File: src/rtl/array_dn_mp.sv
// Multi-read-port register array with segment-masked writes, per-entry valid bits,
// bulk invalidate and optional write-to-read forwarding. Read results are registered.
module array_dn_mp #(
    parameter int unsigned DWTH   = 18,
    parameter int unsigned AWTH   = 3,
    parameter int unsigned DEPTH  = 8,
    parameter int unsigned NRD    = 2,
    parameter int unsigned MWTH   = 2,
    parameter int unsigned BYPASS = 1
) (
    input  logic                  clk_i,
    input  logic                  rst_i,
    input  logic                  wen_i,
    input  logic [AWTH-1:0]       waddr_i,
    input  logic [MWTH-1:0]       wmask_i,
    input  logic [DWTH-1:0]       wdata_i,
    input  logic                  flush_i,
    input  logic [NRD-1:0]        ren_i,
    input  logic [NRD*AWTH-1:0]   raddr_i,
    output logic [NRD*DWTH-1:0]   rdata_o,
    output logic [NRD-1:0]        rvld_o
);

    localparam int unsigned SW = DWTH / MWTH;

    logic [DEPTH-1:0][DWTH-1:0] mem_q, mem_d;
    logic [DEPTH-1:0]           vld_q, vld_d;
    logic [NRD-1:0][DWTH-1:0]   rdata_q, rdata_d;
    logic [NRD-1:0]             rvld_q, rvld_d;

    logic            waddr_ok;
    logic            wr_hit;
    logic [DWTH-1:0] wr_old;
    logic [DWTH-1:0] wr_merged;

    // Write path: merge masked segments over the current entry contents.
    always_comb begin
        waddr_ok  = 32'(waddr_i) < DEPTH;
        wr_hit    = wen_i && waddr_ok && (|wmask_i);
        wr_old    = '0;
        if (waddr_ok) begin
            wr_old = mem_q[waddr_i];
        end
        wr_merged = wr_old;
        for (int s = 0; s < MWTH; s++) begin
            if (wmask_i[s]) begin
                wr_merged[s*SW +: SW] = wdata_i[s*SW +: SW];
            end
        end

        mem_d = mem_q;
        vld_d = flush_i ? '0 : vld_q;
        if (wr_hit) begin
            mem_d[waddr_i] = wr_merged;
            vld_d[waddr_i] = 1'b1;
        end
    end

    // Read path: every port sees pre-edge state unless forwarding applies.
    always_comb begin
        logic [AWTH-1:0] rd_addr;
        rd_addr = '0;
        rdata_d = rdata_q;
        rvld_d  = rvld_q;
        for (int k = 0; k < NRD; k++) begin
            rd_addr = raddr_i[k*AWTH +: AWTH];
            if (ren_i[k]) begin
                if (32'(rd_addr) >= DEPTH) begin
                    rdata_d[k] = '0;
                    rvld_d[k]  = 1'b0;
                end else if ((BYPASS != 0) && wr_hit && (waddr_i == rd_addr)) begin
                    rdata_d[k] = wr_merged;
                    rvld_d[k]  = 1'b1;
                end else begin
                    rdata_d[k] = mem_q[rd_addr];
                    rvld_d[k]  = vld_q[rd_addr];
                end
            end
        end
    end

    always_ff @(posedge clk_i or negedge rst_i) begin
        if (!rst_i) begin
            mem_q   <= '0;
            vld_q   <= '0;
            rdata_q <= '0;
            rvld_q  <= '0;
        end else begin
            mem_q   <= mem_d;
            vld_q   <= vld_d;
            rdata_q <= rdata_d;
            rvld_q  <= rvld_d;
        end
    end

    assign rdata_o = rdata_q;
    assign rvld_o  = rvld_q;

endmodule

File: config.mk
export PLATFORM = asap7
export DESIGN_NAME = array_dn_mp
export DESIGN_NICKNAME = d
export VERILOG_FILES = /design/src/rtl/array_dn_mp.sv
export SDC_FILE = /design/constraint.sdc
export NUM_CORES = 1
export LEC_CHECK = 0
export ABC_CLOCK_PERIOD_IN_PS = 360
export BUFFER_PORTS_ARGS = -buffer_cell BUFx2_ASAP7_75t_R
export CORE_MARGIN = 1
export CORE_UTILIZATION = 67
export CORNER = BC
export DETAILED_ROUTE_END_ITERATION = 16
export GPL_ROUTABILITY_DRIVEN = 0
export PLACE_DENSITY = 0.88
export SETUP_SLACK_MARGIN = 15.0
export SLEW_MARGIN = 20
export SYNTH_ARGS = -nofsm -noshare
export SYNTH_HDL_FRONTEND = slang
export SYNTH_SLANG_ARGS = --single-unit
export TNS_END_PERCENT = 1
File: constraint.sdc
# times in ps, capacitances in fF
create_clock -name clk_i -period 360 [get_ports clk_i]
set_input_delay 54 -clock clk_i [delete_from_list [all_inputs] [get_ports clk_i]]
set_output_delay 54 -clock clk_i [all_outputs]
set_load 10 [all_outputs]
==> flow_metrics.py <==
metrics = {
    "outcome": {
        "status": "finished clean",
    },
    "clock_network": {
        "cts_root_buf": "BUFx4",
        "h-tree-depth": 4,
        "clock_sinks": 190,
        "path_clk_slew_ps": 15,
        "cts_hold_buf": 0,
        "cts_resized": 0,
        "cts_setup_buffers": 0,
        "tritoncts": "done",
        "clk_latency_ps": 68,
        "cts.path.max_buffers": 2,
        "cts_made_buffers": 17,
    },
    "sta": {
        "period_share_pct": 60.4,
        "finalHoldViolCount": 0,
        "drv_slew": 0,
        "tightest_slew_ps": 175,
        "setup_viol": 0,
        "fmax_ghz": 4.60,
        "slew_headroom_pct": 45.5,
        "period_minus_slack_ps": 217,
        "fin_worst_skew_ps": 6.34,
        "finalSetupTns_ps": 0,
        "rsz0062_at_grt": "false",
    },
    "route": {
        "drtIter0Drc": 449,
        "wl_per_cell_um": 2.71,
        "routed_wl_um": 5010,
        "drc": 0,
        "viasPerCell": 8.21,
        "ant_nets": 0,
        "via_count": 15200,
        "dr.pass1.iters": 6,
    },
    "power_and_ir_drop": {
        "powerDensity_mw_per_mm2": 13700,
        "peakVddDrop_mv": 5.60,
        "power.total_mw": 2.93,
        "power.leakage_nw": 114,
    },
    "synthesis": {
        "synthFlopType": "DFFASRHQNx1",
        "async_flop_share_pct": 100,
        "syn_avg_cell_area_sq_um": 0.130,
        "synth-compound-area-share_pct": 33.1,
        "synth_cells": 1508,
        "netlist_area_sq_um": 196,
        "synth_seq_cells": 190,
        "synth_comb_area_leader": "compound AO/OA/AOI/OAI gates",
        "synth-warning-count": 1,
        "yosys.area_share.simple_pct": 21.4,
        "synthXorXnorAreaFrac_pct": 0.490,
        "ys_types": 29,
        "synthAdderAreaFrac_pct": 0,
        "ys_seq_area_share_pct": 36.7,
    },
    "worst_setup_path": {
        "worstSetupStartpointType": "input port",
        "endpoint_kind": "register",
        "critPathLaunch": "waddr_i[0]",
        "cp.required_ps": 406,
        "cp_cell_sequence": "BUFx3, BUFx6f, BUFx6f, NAND2x1, OA211x2, AOI21x1, AO31x2, AOI21x1",
        "crit_type": "in2reg",
        "cp_max_fo": 51,
        "crit_path_top_delay_cell": "AO31x2",
        "max_stage_delay_ps": 30,
        "r2r-start": "mem_q[18]$_DFFE_PN0P_",
        "arrival_ps": 263,
    },
    "grt": {
        "grt_pass1_vias": 13300,
        "grt_first_pass_wirelength_um": 7450,
        "grt_max_degree": 73,
        "track_usage_pct": 16.6,
        "overflow": 0,
    },
    "floorplan": {
        "start_util_pct": 67.7,
        "num_io_pins": 73,
        "die_h_um": 19.1,
        "die-area_sq_um": 366,
        "rows": 63,
        "die_x_um": 19.1,
        "core-area_sq_um": 290,
    },
    "cells_and_area": {
        "nets": 1743,
        "diodes": 0,
        "nFillCells": 1484,
        "area_growth_syn_to_layout_pct": 8.96,
        "post-route-util_pct": 73.8,
        "final_design_area_no_fill_sq_um": 214,
        "drive_gt1_share_pct": 30.9,
    },
    "run": {
        "maxCapViolCount": 0,
    },
    "place": {
        "placed_cell_area_sq_um": 208,
        "port_buffers": 72,
        "post-dp-hpwl_um": 3140,
    },
    "hold_path": {
        "min_from": "flush_i",
        "hold_path_class": "in2reg",
    },
}
==> synthesized netlist by cell type, drive strengths merged (16+ instances only) <==
cell       instances  area share [%]
AO21             100             4.5
AOI221            16             1.7
DFFASRHQN        190              37
OA211            112             6.6
AND2             170             7.6
NOR2              74             3.3
BUF              112             4.7
OA21              85             4.4
AOI21            190              11
AO221             26             1.9
NAND2            186             8.3
INV              163             3.6
==> stage by stage <==
step,hold slack (ps),setup WS (ps),instances
2_1_floorplan,37.1,136,1697
3_3_place_gp,38.7,94.0,1815
3_5_place_dp,39.2,94.0,1815
4_1_cts,5.58,152,1847
5_1_grt,5.15,145,1847
6_report,6.20,143,1847
==> placed cells by master (no fill, tap or decap) <==
| cell type | instances |
|---|---|
| NAND2x1 | 186 |
| AO22x1 | 4 |
| BUFx2 | 68 |
| OR3x1 | 4 |
| INVx1 | 163 |
| INVx4 | 1 |
| OA211x2 | 112 |
| AO31x2 | 10 |
| AO221x1 | 26 |
| XOR2x2 | 6 |
| OR2x2 | 12 |
| NAND3x1 | 10 |
| INVx3 | 1 |
| BUFx6f | 9 |
| OA21x2 | 85 |
| BUFx3 | 26 |
| AND2x2 | 170 |
| CKINVDCx6p67 | 3 |
| AND3x1 | 14 |
| OAI21x1 | 11 |
| OAI22x1 | 4 |
| OR4x1 | 2 |
| NOR2x1 | 74 |
| BUFx10 | 16 |
| AOI221x1 | 16 |
| INVx5 | 6 |
| BUFx4 | 2 |
| AOI21x1 | 190 |
| CKINVDCx5p33 | 2 |
| AO32x1 | 6 |
| DFFASRHQNx1 | 190 |
| AO21x1 | 100 |
| BUFx8 | 2 |
| TIEHIx1 | 190 |
==> power by group <==
group | switching [mW] | internal (mW) | total [mW]
registers | 0.178 | 0.965 | 1.14
logic | 0.621 | 0.501 | 1.12
clock network | 0.345 | 0.318 | 0.664
total | 1.14 | 1.78 | 2.93
==> metal layers <==
metal | GRT usage [%] | vias to the layer above | wire [um]
M1 | - | 5291 | -
M6 | 0 | 0 | 5
M2 | 38.5 | 8149 | 1400
M7 | 0 | - | 0
M4 | 4.31 | 135 | 967
M3 | 35.1 | 1594 | 2510
M5 | 3.34 | 4 | 130
==> state kept, by name, summed over array words and instances, names as in the netlist <==
signal,count
mem_q,144
rdata_o,36
vld_q,8
rvld_o,2
==> layout make-up <==
type	count	area, sq um	share of cell area, %
Multi-Input combinational cell	1042	108	50.5
Inverter	163	7.13	3.33
Clock buffer	19	3.72	1.74
Sequential cell	190	72.0	33.6
Tie cell	190	8.31	3.88
Timing Repair Buffer	104	8.65	4.04
Clock inverter	13	2.46	1.15
Tap cell	126	3.67	1.72
==> final timing paths <==
kind,endpoint,slack (ps),depth (start not counted)
worst min register to register,vld_q[4]$_DFF_PN0_,40,1
worst min-delay path,vld_q[4]$_DFF_PN0_,6,2
worst max-delay path,mem_q[5]$_DFFE_PN0P_,143,8
max in group asynchronous,rdata_o[20]$_DFFE_PN0P_,243,2
worst max register to register,rdata_o[18]$_DFFE_PN0P_,165,5
min in group asynchronous,mem_q[121]$_DFFE_PN0P_,6,1
==> worst max-delay path, delay by kind of cell <==
kind	cells	cell delay, ps
AOI/OAI and AO/OA	4	78
buffers and inverters	3	73
and+or+nand+nor	1	20
==> cells by family (layout without fill, tap and decap cells) <==
group	after synthesis	after routing
compound gates	564	564
xor+xnor	6	6
buf+inv	275	299
flops	190	190
other cells	1	190
simple gates	472	472
(Power assumes the default switching activity.)
